### src/rtl/conv_mac_seq.sv
// -----------------------------------------------------------------------------
// conv_mac_seq
//
// Sequencer that time-shares one external signed WIDTH x WIDTH multiplier to
// compute one convolution-window dot product of TAPS pixel/weight pairs.
// Pairs arrive serially on a valid/ready stream. Each accepted pair is
// registered onto the multiplier operands, and the product returned on
// mul_p_i is folded into a signed OUT_WIDTH accumulator on the following
// cycle. One result per window leaves on a valid/ready output, with optional
// ReLU selected by relu_en_i at tap 0.
//
// Ports
//   clk_i        rising-edge clock
//   rst_ni       asynchronous active-low reset
//   clear_i      synchronous abort back to IDLE (no accept in that cycle)
//   in_valid_i   input pair valid
//   in_ready_o   input pair accepted when in_valid_i & in_ready_o
//   in_pixel_i   signed pixel
//   in_weight_i  signed weight
//   relu_en_i    ReLU enable, sampled with tap 0 of each window
//   mul_a_o      registered multiplier operand A (pixel)
//   mul_b_o      registered multiplier operand B (weight)
//   mul_p_i      combinational product mul_a_o * mul_b_o, sign-extended
//   out_valid_o  window result valid
//   out_ready_i  result consumed when out_valid_o & out_ready_i
//   out_data_o   signed window sum, after ReLU if enabled
//   tap_idx_o    index of the next pair to be accepted (0..TAPS-1)
//   busy_o       high whenever the sequencer is not IDLE
// -----------------------------------------------------------------------------
module conv_mac_seq #(
  parameter int WIDTH     = 8,
  parameter int OUT_WIDTH = 20,
  parameter int TAPS      = 9
) (
  input  logic                 clk_i,
  input  logic                 rst_ni,
  input  logic                 clear_i,
  input  logic                 in_valid_i,
  output logic                 in_ready_o,
  input  logic [WIDTH-1:0]     in_pixel_i,
  input  logic [WIDTH-1:0]     in_weight_i,
  input  logic                 relu_en_i,
  output logic [WIDTH-1:0]     mul_a_o,
  output logic [WIDTH-1:0]     mul_b_o,
  input  logic [OUT_WIDTH-1:0] mul_p_i,
  output logic                 out_valid_o,
  input  logic                 out_ready_i,
  output logic [OUT_WIDTH-1:0] out_data_o,
  output logic [3:0]           tap_idx_o,
  output logic                 busy_o
);

  // Sequencer states
  localparam logic [1:0] ST_IDLE  = 2'd0;
  localparam logic [1:0] ST_MAC   = 2'd1;
  localparam logic [1:0] ST_DRAIN = 2'd2;
  localparam logic [1:0] ST_DONE  = 2'd3;

  localparam logic [3:0] FIRST_TAP = 4'd0;
  localparam logic [3:0] LAST_TAP  = 4'(TAPS - 1);

  // State and registered outputs
  logic [1:0]           state_q,     state_d;
  logic                 in_ready_q,  in_ready_d;
  logic                 out_valid_q, out_valid_d;
  logic                 busy_q,      busy_d;
  logic [3:0]           tap_idx_q,   tap_idx_d;

  // Multiply pipeline flags: describe the pair currently on mul_a/mul_b
  logic                 p_vld_q,     p_vld_d;
  logic                 p_first_q,   p_first_d;
  logic                 p_last_q,    p_last_d;
  logic                 relu_q,      relu_d;

  // Datapath registers
  logic [WIDTH-1:0]     mul_a_q,     mul_a_d;
  logic [WIDTH-1:0]     mul_b_q,     mul_b_d;
  logic [OUT_WIDTH-1:0] acc_q,       acc_d;
  logic [OUT_WIDTH-1:0] out_data_q,  out_data_d;

  // Combinational helpers
  logic                 accept_s;
  logic                 first_tap_s;
  logic                 last_tap_s;
  logic                 handshake_s;
  logic [OUT_WIDTH-1:0] sum_s;

  // Handshake qualifiers; clear suppresses any accept in its cycle
  always_comb begin
    accept_s    = in_valid_i & in_ready_q & ~clear_i;
    first_tap_s = (tap_idx_q == FIRST_TAP);
    last_tap_s  = (tap_idx_q == LAST_TAP);
    handshake_s = out_valid_q & out_ready_i;
  end

  // Window sum including the product now on mul_p_i; the first tap
  // replaces the accumulator so no residue of a previous window survives
  always_comb begin
    if (p_first_q) begin
      sum_s = mul_p_i;
    end else begin
      sum_s = acc_q + mul_p_i;
    end
  end

  // Next-state logic of the sequencer
  always_comb begin
    state_d = state_q;
    if (clear_i) begin
      state_d = ST_IDLE;
    end else begin
      case (state_q)
        ST_IDLE: begin
          if (accept_s) begin
            state_d = last_tap_s ? ST_DRAIN : ST_MAC;
          end else begin
            state_d = ST_IDLE;
          end
        end
        ST_MAC: begin
          if (accept_s && last_tap_s) begin
            state_d = ST_DRAIN;
          end else begin
            state_d = ST_MAC;
          end
        end
        ST_DRAIN: begin
          state_d = ST_DONE;
        end
        ST_DONE: begin
          // out_valid is raised one cycle into DONE, so leaving DONE
          // needs an actual handshake and not just out_ready_i
          if (handshake_s) begin
            state_d = ST_IDLE;
          end else begin
            state_d = ST_DONE;
          end
        end
        default: begin
          state_d = ST_IDLE;
        end
      endcase
    end
  end

  // Registered status outputs derived from the upcoming state
  always_comb begin
    in_ready_d = (state_d == ST_IDLE) || (state_d == ST_MAC);
    busy_d     = (state_d != ST_IDLE);
    // out_data is written on the DRAIN->DONE edge; valid follows one
    // cycle later and then holds until the handshake
    if (clear_i) begin
      out_valid_d = 1'b0;
    end else if (state_q == ST_DONE) begin
      out_valid_d = ~handshake_s;
    end else begin
      out_valid_d = 1'b0;
    end
  end

  // Tap counter and multiply pipeline flags
  always_comb begin
    if (clear_i) begin
      tap_idx_d = 4'd0;
      p_vld_d   = 1'b0;
      p_first_d = 1'b0;
      p_last_d  = 1'b0;
    end else if (accept_s) begin
      tap_idx_d = last_tap_s ? 4'd0 : (tap_idx_q + 4'd1);
      p_vld_d   = 1'b1;
      p_first_d = first_tap_s;
      p_last_d  = last_tap_s;
    end else begin
      tap_idx_d = tap_idx_q;
      p_vld_d   = 1'b0;
      p_first_d = 1'b0;
      p_last_d  = 1'b0;
    end
  end

  // Operand capture and ReLU mode latch on accept
  always_comb begin
    if (accept_s) begin
      mul_a_d = in_pixel_i;
      mul_b_d = in_weight_i;
    end else begin
      mul_a_d = mul_a_q;
      mul_b_d = mul_b_q;
    end
    if (accept_s && first_tap_s) begin
      relu_d = relu_en_i;
    end else begin
      relu_d = relu_q;
    end
  end

  // Accumulation and result capture; clear leaves both registers untouched
  always_comb begin
    if (!clear_i && p_vld_q) begin
      acc_d = sum_s;
    end else begin
      acc_d = acc_q;
    end
    if (!clear_i && p_last_q) begin
      if (relu_q && sum_s[OUT_WIDTH-1]) begin
        out_data_d = {OUT_WIDTH{1'b0}};
      end else begin
        out_data_d = sum_s;
      end
    end else begin
      out_data_d = out_data_q;
    end
  end

  // State, control and datapath registers
  always_ff @(posedge clk_i or negedge rst_ni) begin
    if (!rst_ni) begin
      state_q     <= ST_IDLE;
      in_ready_q  <= 1'b0;
      out_valid_q <= 1'b0;
      busy_q      <= 1'b0;
      tap_idx_q   <= 4'd0;
      p_vld_q     <= 1'b0;
      p_first_q   <= 1'b0;
      p_last_q    <= 1'b0;
      relu_q      <= 1'b0;
      mul_a_q     <= {WIDTH{1'b0}};
      mul_b_q     <= {WIDTH{1'b0}};
      acc_q       <= {OUT_WIDTH{1'b0}};
      out_data_q  <= {OUT_WIDTH{1'b0}};
    end else begin
      state_q     <= state_d;
      in_ready_q  <= in_ready_d;
      out_valid_q <= out_valid_d;
      busy_q      <= busy_d;
      tap_idx_q   <= tap_idx_d;
      p_vld_q     <= p_vld_d;
      p_first_q   <= p_first_d;
      p_last_q    <= p_last_d;
      relu_q      <= relu_d;
      mul_a_q     <= mul_a_d;
      mul_b_q     <= mul_b_d;
      acc_q       <= acc_d;
      out_data_q  <= out_data_d;
    end
  end

  assign in_ready_o  = in_ready_q;
  assign out_valid_o = out_valid_q;
  assign busy_o      = busy_q;
  assign tap_idx_o   = tap_idx_q;
  assign mul_a_o     = mul_a_q;
  assign mul_b_o     = mul_b_q;
  assign out_data_o  = out_data_q;

endmodule

### config.mk
export PLATFORM = ihp-sg13g2
export DESIGN_NAME = conv_mac_seq
export DESIGN_NICKNAME = d
export VERILOG_FILES = /design/src/rtl/conv_mac_seq.sv
export SDC_FILE = /design/constraint.sdc
export NUM_CORES = 1
export LEC_CHECK = 0
export BUFFER_PORTS_ARGS = -buffer_cell sg13g2_buf_4
export CAP_MARGIN = 20
export CORE_MARGIN = 30
export CORE_UTILIZATION = 44
export DETAILED_ROUTE_END_ITERATION = 6
export HOLD_SLACK_MARGIN = 0.12
export PLACE_DENSITY = 0.73
export SLEW_MARGIN = 20
export SYNTH_ARGS = -nofsm -noshare
export SYNTH_HDL_FRONTEND = slang
export SYNTH_SLANG_ARGS = --single-unit
### constraint.sdc
create_clock -name clk_i -period 2 [get_ports clk_i]
set_clock_uncertainty 0.2 [all_clocks]
set_input_delay 0.2 -clock clk_i [delete_from_list [all_inputs] [get_ports clk_i]]
set_output_delay 0.2 -clock clk_i [all_outputs]
set_load 0.005 [all_outputs]
==> impl.org, run 1 <==
** Floorplan
- Count of standard-cell rows :: 34
- Starting density of the core :: 44.3%
- Area of the core :: 16500 um2
- Number of top-level pins :: 85
- The die covers 35700 um2.
- Overall die width :: 189 um
- Tap cell count :: 0
- In this run the vertical extent of the chip is 189 um.

** Route
- Metal3 wire length :: 7.64 mm
- For this block, the via count after detailed routing is 3879.
- Metal4 routed WL :: 423 um
- After detailed routing, the wire length on Metal2 is 8.93 mm.
- Iteration-0 DRC Markers :: 154
- Remaining number of nets flagged by the antenna check after routing :: 0
- Sum of routed wire length over all layers :: 17.0 mm
- Dividing the detail-routed wire length by the instance count gives 25.5 um.
- The first TritonRoute pass finished after 4 iterations.
- Detailed-route DRC error count :: 0
- After detailed routing, the number of vias per cell comes to 5.82.
- The highest layer touched by signal routing is Metal5.

** STA
- The clock period could shrink to 1.97 ns.
- Max frequency :: 0.506 GHz
- Setup violations remaining at the end of the flow were counted as 0.
- Setup repair after global routing missed its margin :: yes
- The max-fanout violation count is 1.
- The worst pin sits at a relative slew slack of 88.9%.
- Transition at the pin with the smallest max-transition slack :: 0.278 ns
- Hold violation total from the final report :: 0
- Worst Setup Slack, final :: 0.0253 ns
- Summed over all failing endpoints, the final setup total negative slack is 0 ns.
- Count of pins over their slew limit :: 0
- Portion of the clock cycle consumed by the worst path in the final layout :: 98.7%

** Yosys
- Mapped Nets :: 506
- The share of the Yosys chip area taken by registers is 46.1%.
- Dividing the synthesized area by the synthesized cell count gives 15.8 um2.
- Count of synthesis-stage warnings from yosys :: 1
- Synthesized flop and latch total :: 69
- Counting distinct cell types in the post-synthesis netlist gives 34.
- The cell count after synthesis came out at 464.
- Most frequently used flop master after synthesis :: dfrbpq_1
- In this run the cell area of the synthesized design comes to 7330 um2.

** Power and ir drop
- In this run switching power makes up 27.8% of total power.
- Power Internal :: 3.62 mW
- In this run the power density over the cells is 493 nW/um2.
- Worst voltage drop across the vdd grid :: 0.00924 V
- The analysis attributes to cell leakage a power of 483 nW.
- Combinational power share :: 32.3%
- Of the total power, the clock network draws 20.5%.
- Switching component of the power :: 1.39 mW
- The share of total power dissipated in sequential elements is 47.2%.

** Clock network
- Clock root cell :: buf_4
- CTS Buf Count :: 17
- Buffers from clock root to sink, at most :: 2
- The clock drives 69 sinks.
- The H-tree was split into 4 levels.
- Insertion delay of the later-clocked pin in the worst-skew pair :: 0.33 ns
- After clock tree synthesis, the clock-pin slew on the worst setup and hold paths is 0.03 ns.
- Clock tree from TritonCTS :: done

** Run
- Max-cap violations :: 0

** GRT
- Global routing used 6.43% of the available tracks.
- The first global-routing pass estimated 26.4 mm of wire.
- Entering global routing, the biggest net connects 17 pins.
- Number of antenna violations at the first check in global routing :: 0
- Total overflow reported by the global router :: 0
- The via count of the first global-routing pass came to 3914.

** Placed design
- The count of buffers added on input and output ports is 84.
- Weighted congestion reported at the end of routability-driven placement :: 0.552
- After legalization and detailed placement, the total HPWL measured 12.6 mm.
- Timing analysis after detailed placement gives a worst setup slack of -0.0692 ns.
- Once placement completed, the tool counted placed cells totaling 570.

** Worst setup path
- Cell family with the largest share of critical-path delay :: buffers and inverters
- Buf/Inv on CP :: 5
- Along the worst path, the maximum fanout reaches 5.
- STA classifies the critical path startpoint as a primary input.
- Slowest cell delay on critical path :: 0.36 ns
- WP data arrival :: 1.98 ns
- Element type at the critical path end :: flop
- Traced cell by cell, the critical path runs through dlygate4sd3_1 -> buf_4 -> inv_2 -> a221oi_1 -> buf_2 -> or2_2 -> and3_2 -> buf_8 -> o21ai_1 -> nand3_1 -> mux2_1 -> nand4_1 -> xnor2_1 -> o21ai_1.
- Setup Crit Path Kind :: primary input to flop
- For the worst setup path, the data required time is 2.00 ns.
- Most Frequent Cell on Critical Path :: o21ai_1
- Slowest-stage cell, CP :: dlygate4sd3_1

** Run status
- Run status :: finished, violations left
- The checks that failed: max-fanout violations.

** Final layout
- At the end of the flow the core is filled with cells to 61.4%.
- Counting the fill cells in the layout gives 843.
- Final instance count without filler cells :: 666
- 0 antenna diodes ended up in the layout.
- Fraction of layout cells with a size suffix above 1 :: 18.8%
- Most frequent standard cell in the layout excluding fill and tap cells :: buf_4
- Area Overhead vs Synth :: 38.6%
- The library cells used most frequently in the layout, excluding fill and tap cells, are buf_4 (84), nand2_1 (67), dfrbpq_1 (65).
- Total Nets Final :: 699

** Worst hold path
- The worst hold path belongs to the class flop to flop.
==> cell usage after synthesis (all sizes together), types with 2 or more instances <==
| library cell | count | share of area [%] |
|---|---|---|
| a21oi | 20 | 2.5 |
| and2 | 5 | 0.62 |
| inv | 15 | 1.1 |
| nand3 | 15 | 1.9 |
| a21o | 4 | 0.69 |
| a22oi | 7 | 1.0 |
| nand2b | 11 | 1.4 |
| nand2 | 69 | 6.8 |
| o21ai | 62 | 7.7 |
| nor3 | 12 | 1.5 |
| or4 | 2 | 0.40 |
| xor2 | 7 | 1.4 |
| or2 | 7 | 0.89 |
| a221oi | 8 | 1.6 |
| mux2 | 20 | 5.0 |
| or3 | 5 | 0.89 |
| nand4 | 4 | 0.59 |
| buf | 37 | 5.5 |
| dfrbpq | 69 | 46 |
| nor2b | 6 | 0.74 |
| nor2 | 42 | 4.2 |
| and3 | 5 | 0.87 |
| xnor2 | 28 | 5.5 |
==> worst paths after layout <==
check                                from        endpoint  slack [ns]  cells past startpoint
max                            mul_p_i[1]  out_data_o[18]        0.03                     14
min reg2reg                out_data_o[17]  out_data_o[17]        0.12                      2
min in group asynchronous          rst_ni       acc_q[18]        0.24                      2
max in group asynchronous          rst_ni        acc_q[4]        0.82                      4
max reg2reg                      acc_q[5]  out_data_o[18]        0.08                     11
min                        out_data_o[17]  out_data_o[17]        0.12                      2
==> power groups by stage <==
stage	logic, mW	registers, mW	clock network [mW]
floorplan	1.23	2.27	0
global placement	1.44	2.36	0
detailed placement	1.48	2.37	0
CTS	1.56	2.35	1.05
global route	1.77	2.39	1.11
finish	1.62	2.36	1.03
==> sequential cells by signal, indices dropped and copies added (netlist names), 2 cells and up <==
signal and cells:
tap_idx_o 4, out_data_o 20, mul_b_o 8, mul_a_o 8, state_q 2, acc_q 20
==> worst register-to-register path: cells and delay by family (launching register included) <==
family | cells | stage delay [ns]
flip-flops | 1 | 0.20
buffers and inverters | 1 | 0.08
XOR/XNOR | 1 | 0.15
AND/OR/NAND/NOR | 5 | 0.66
multiplexers | 1 | 0.17
AO/OA/AOI/OAI | 3 | 0.34
==> cell families (layout without fill, tap and decap cells) <==
| kind of cell | Yosys count | after routing | share of synthesized area (%) |
|---|---|---|---|
| simple gates | 185 | 185 | 21.1 |
| compound gates | 101 | 101 | 13.5 |
| flops | 69 | 69 | 46.1 |
| buf+inv | 53 | 255 | 6.88 |
| xor+xnor | 35 | 35 | 6.93 |
| mux | 21 | 21 | 5.47 |
==> stage by stage <==
stage	instance area (um2)	hold WS, ns	total power, mW
after floorplan	7330	0.0586	3.50
after global placement	8570	0.0771	3.80
after detailed placement	8570	0.0753	3.85
after CTS	10000	0.120	4.96
after global routing	10200	0.119	5.27
final	10200	0.117	5.01
==> metal layers <==
metal   track usage [%]  vias up
Metal5                0        -
Metal4           0.0493        4
Metal3             10.3       90
Metal2             16.0     1764
Metal1                -     2021
==> cell type report <==
cell class | count | area [um2] | share of cell area [%]
Clock buffer | 17 | 392 | 3.86
Multi-Input combinational cell | 342 | 3470 | 34.2
Sequential cell | 69 | 3390 | 33.3
Clock inverter | 11 | 59.9 | 0.589
Inverter | 15 | 85.3 | 0.839
Timing Repair Buffer | 212 | 2760 | 27.2
==> what timing repair did <==
action | 4_1_cts | 5_1_grt
resized for setup | 1 | 20
hold buffers | 62 | 0
pin swaps | 1 | 26
hold endpoints to repair | 93 | 0
setup buffers | 1 | 5
setup endpoints to repair | 13 | 25
Power figures use the tool's default switching activity.
==> run 2: changes to the inputs <==
--- a/config.mk
+++ b/config.mk
@@ -11,7 +11,7 @@
 export CORE_UTILIZATION = 44
 export DETAILED_ROUTE_END_ITERATION = 6
 export HOLD_SLACK_MARGIN = 0.12
-export PLACE_DENSITY = 0.73
+export PLACE_DENSITY_LB_ADDON = 0.08
 export SLEW_MARGIN = 20
 export SYNTH_ARGS = -nofsm -noshare
 export SYNTH_HDL_FRONTEND = slang
==> run 2 against run 1 <==
The flow finishes with violations (max-fanout violations, negative setup slack). Wire length decreased by 4.5%. First-iteration DRC count is 18% higher. Critical path type unchanged. Sequential share of layout area down 0.27 points. Clock power about the same. Highest routed layer unchanged. Worst hold slack gained 0.0025 ns. Global-route usage decreased by 0.19 points. Critical endpoint is now acc_q[9].
==> impl.org, run 2 (synthesis results as in run 1) <==
** STA
- Derived from the worst setup path, the maximum achievable clock frequency is 0.496 GHz.
- In the post-route analysis, the smallest setup slack over all paths is -0.0160 ns.
- The max-fanout violation count came to 1.
- The worst pin sits at a relative slew slack of 90.9%.
- Transition at the pin with the smallest max-transition slack :: 0.229 ns
- Setup repair after global routing could not meet its margin everywhere.
- Dividing the final minimum period by the clock period gives 101%.
- Hold slack final :: 0.120 ns
- Counting I/O delays and the setup requirement, the final critical path takes 2.02 ns.
- Adding up every negative setup slack in the final design gives -0.0277 ns.
- The count of endpoints failing hold in the final timing report was 0.
- Count of pins over their slew limit :: 0
- Number of setup violations in the final report :: 2

** Clock network
- Number of clock sinks :: 69
- Clock transition at the registers of the reported paths :: 0.03 ns
- For the worst-skew pair, the clock arrives at the later sink with an insertion delay of 0.33 ns.
- Counting the buffers created by CTS gives 17.
- H-tree Lvls :: 4
- TritonCTS built the clock tree.
- Clock root cell :: buf_4
- In this run the deepest clock path goes through 2 buffers.

** Worst setup path
- Data on the critical path is required at its endpoint by 2.00 ns.
- Maximum fanout along the worst path :: 3
- RR Startpoint :: acc_q[1]
- STA puts the critical path data arrival time at 2.02 ns.
- Critical R2R Capture :: acc_q[9]
- STA classifies the critical path startpoint as a primary input.
- Setup slack of the worst register-to-register path :: 0 ns
- Element type at the critical path end :: flop
- Depth of the most critical reg-to-reg path :: 12
- Setup Crit Path Kind :: primary input to flop

** Final layout
- Most frequent standard cell in the layout excluding fill and tap cells :: buf_4
- Area Overhead vs Synth :: 40.0%
- After the last flow step, the layout net total stands at 706.
- Commonest non-fill, non-tap cells in the layout :: buf_4 (85), nand2_1 (66), buf_1 (64)
- Final instance count without filler cells :: 673
- Ant. Diodes :: 0
- In the final layout, the share of cells above drive strength 1 is 19.6%.

** Run status
- Violations in the final reports :: max-fanout violations, negative setup slack
- Run status :: finished, violations left

** Floorplan
- The die covers 35700 um2.
- Overall die width :: 189 um
- Across the placement rows, the number of tap cells is 0.
- For this configuration, the core starts out at a cell density of 44.3%.
- Overall die height :: 189 um
- The core region is 16500 um2.
- Row generation in the floorplan step produced 34 rows.
- Number of top-level pins :: 85

** GRT
- The initial antenna violation count was 0.
- Global-route wire length before repair :: 25.9 mm
- Maximum number of pins on one net before global-route repair :: 17
- Overall global routing resource usage :: 6.24%
- Via count of the first global-routing pass :: 4049
- Total overflow reported by the global router :: 0

** Run
- The tool flagged a number of max-cap violations equal to 0.

** Route
- After detailed routing, the number of remaining DRC violations is 0.
- Dividing the detail-routed via count by the number of cells gives 5.67.
- Dividing the detail-routed wire length by the instance count gives 24.1 um.
- Count of TritonRoute iterations in the first routing pass :: 4
- The detail route stage leaves a number of antenna-violating nets equal to 0.
- Vias :: 3814
- After detailed routing, the total wire length is 16.2 mm.
- Iteration-0 DRC Markers :: 182

** Placed design
- Post-placement cell count :: 565
- Weighted congestion reported at the end of routability-driven placement :: 0.519
- HPWL reported at the end of detailed placement :: 12.2 mm
- Port buffering added 84 buffers.

** Worst hold path
- Counting instances, the worst hold path has a depth of 1.
- Hold path endpoint :: mul_b_o[1]
- The min-delay analysis places its worst path in the category flop to flop.
- Startpoint of the worst hold path :: mul_b_o[1]

** Power and ir drop
- Worst voltage drop across the vdd grid :: 0.0138 V
- Pwr/cell area :: 491 nW/um2
- For this design the static power due to leakage is 478 nW.
## run 2: changes by cell type in the layout (fill, tap and decap cells not counted), moves of 2 or more
cell,previous run,this run
a21oi_1,19,17
a21oi_2,1,3
buf_1,58,64
buf_2,6,4
dfrbpq_1,65,62
dfrbpq_2,4,7
dlygate4sd3_1,60,63
## run 2: worst max-delay path by stage
| stage | depth (start not counted) | to | from | slack (ns) |
|---|---|---|---|---|
| finish | 14 | acc_q[9] | mul_p_i[1] | -0.02 |
| global route | 11 | acc_q[8] | acc_q[1] | -0.17 |
| CTS | 10 | out_data_o[2] | acc_q[6] | 0.007 |
| detailed placement | 11 | acc_q[9] | mul_p_i[0] | -0.03 |
| global placement | 11 | out_data_o[9] | mul_p_i[0] | 0.03 |
| floorplan | 14 | out_data_o[0] | mul_p_i[4] | 0.004 |
## run 2: repair_timing
item	in CTS	in global routing
resized for setup	0	26
hold endpoints to repair	92	0
hold buffers	64	0
setup buffers	0	17
endpoints found under the setup margin	0	28
## run 2: report_power, final
group	switching [mW]	internal, mW	total (mW)
Sequential	0.185	2.20	2.38
Clock	0.410	0.619	1.03
Combinational	0.794	0.825	1.62
## run 2: worst max-delay path: stages
cell           delay (ns)
dlygate4sd3_1        0.36
buf_4                0.10
inv_2                0.03
a221oi_1             0.13
buf_2                0.11
a221oi_1             0.05
o21ai_1              0.16
nand3_1              0.17
buf_1                0.11
a221oi_1             0.16
or3_1                0.14
nand3_1              0.09
xor2_1               0.13
o21ai_1              0.09
## run 2: final cells by class
| cell class | count | area, um2 |
|---|---|---|
| repair buffers | 219 | 2830 |
| clock buffers | 17 | 392 |
| inverters | 15 | 85.3 |
| clock inverters | 11 | 59.9 |
| multi-input cells | 342 | 3490 |
| fillers | 836 | 6270 |
| flip-flops and latches | 69 | 3390 |
## run 2: per-stage QoR
stage	power (mW)	cell area [um2]	setup slack [ns]	utilization [%]
2_1_floorplan	3.50	7330	0.00403	-
3_3_place_gp	3.80	8550	0.0267	51.7
3_5_place_dp	3.83	8550	-0.0263	51.7
4_1_cts	4.95	10000	0.00673	60.8
5_1_grt	5.32	10300	-0.169	62.1
6_report	5.03	10300	-0.0160	62.1
## run 2: routing by layer
metal | routed length, um | track usage, % | vias to the layer above
Metal1 | - | - | 2029
Metal3 | 7270 | 10.5 | 50
Metal4 | 253 | 0.0740 | 2
Metal5 | 4 | 0 | -
Metal2 | 8720 | 14.9 | 1733
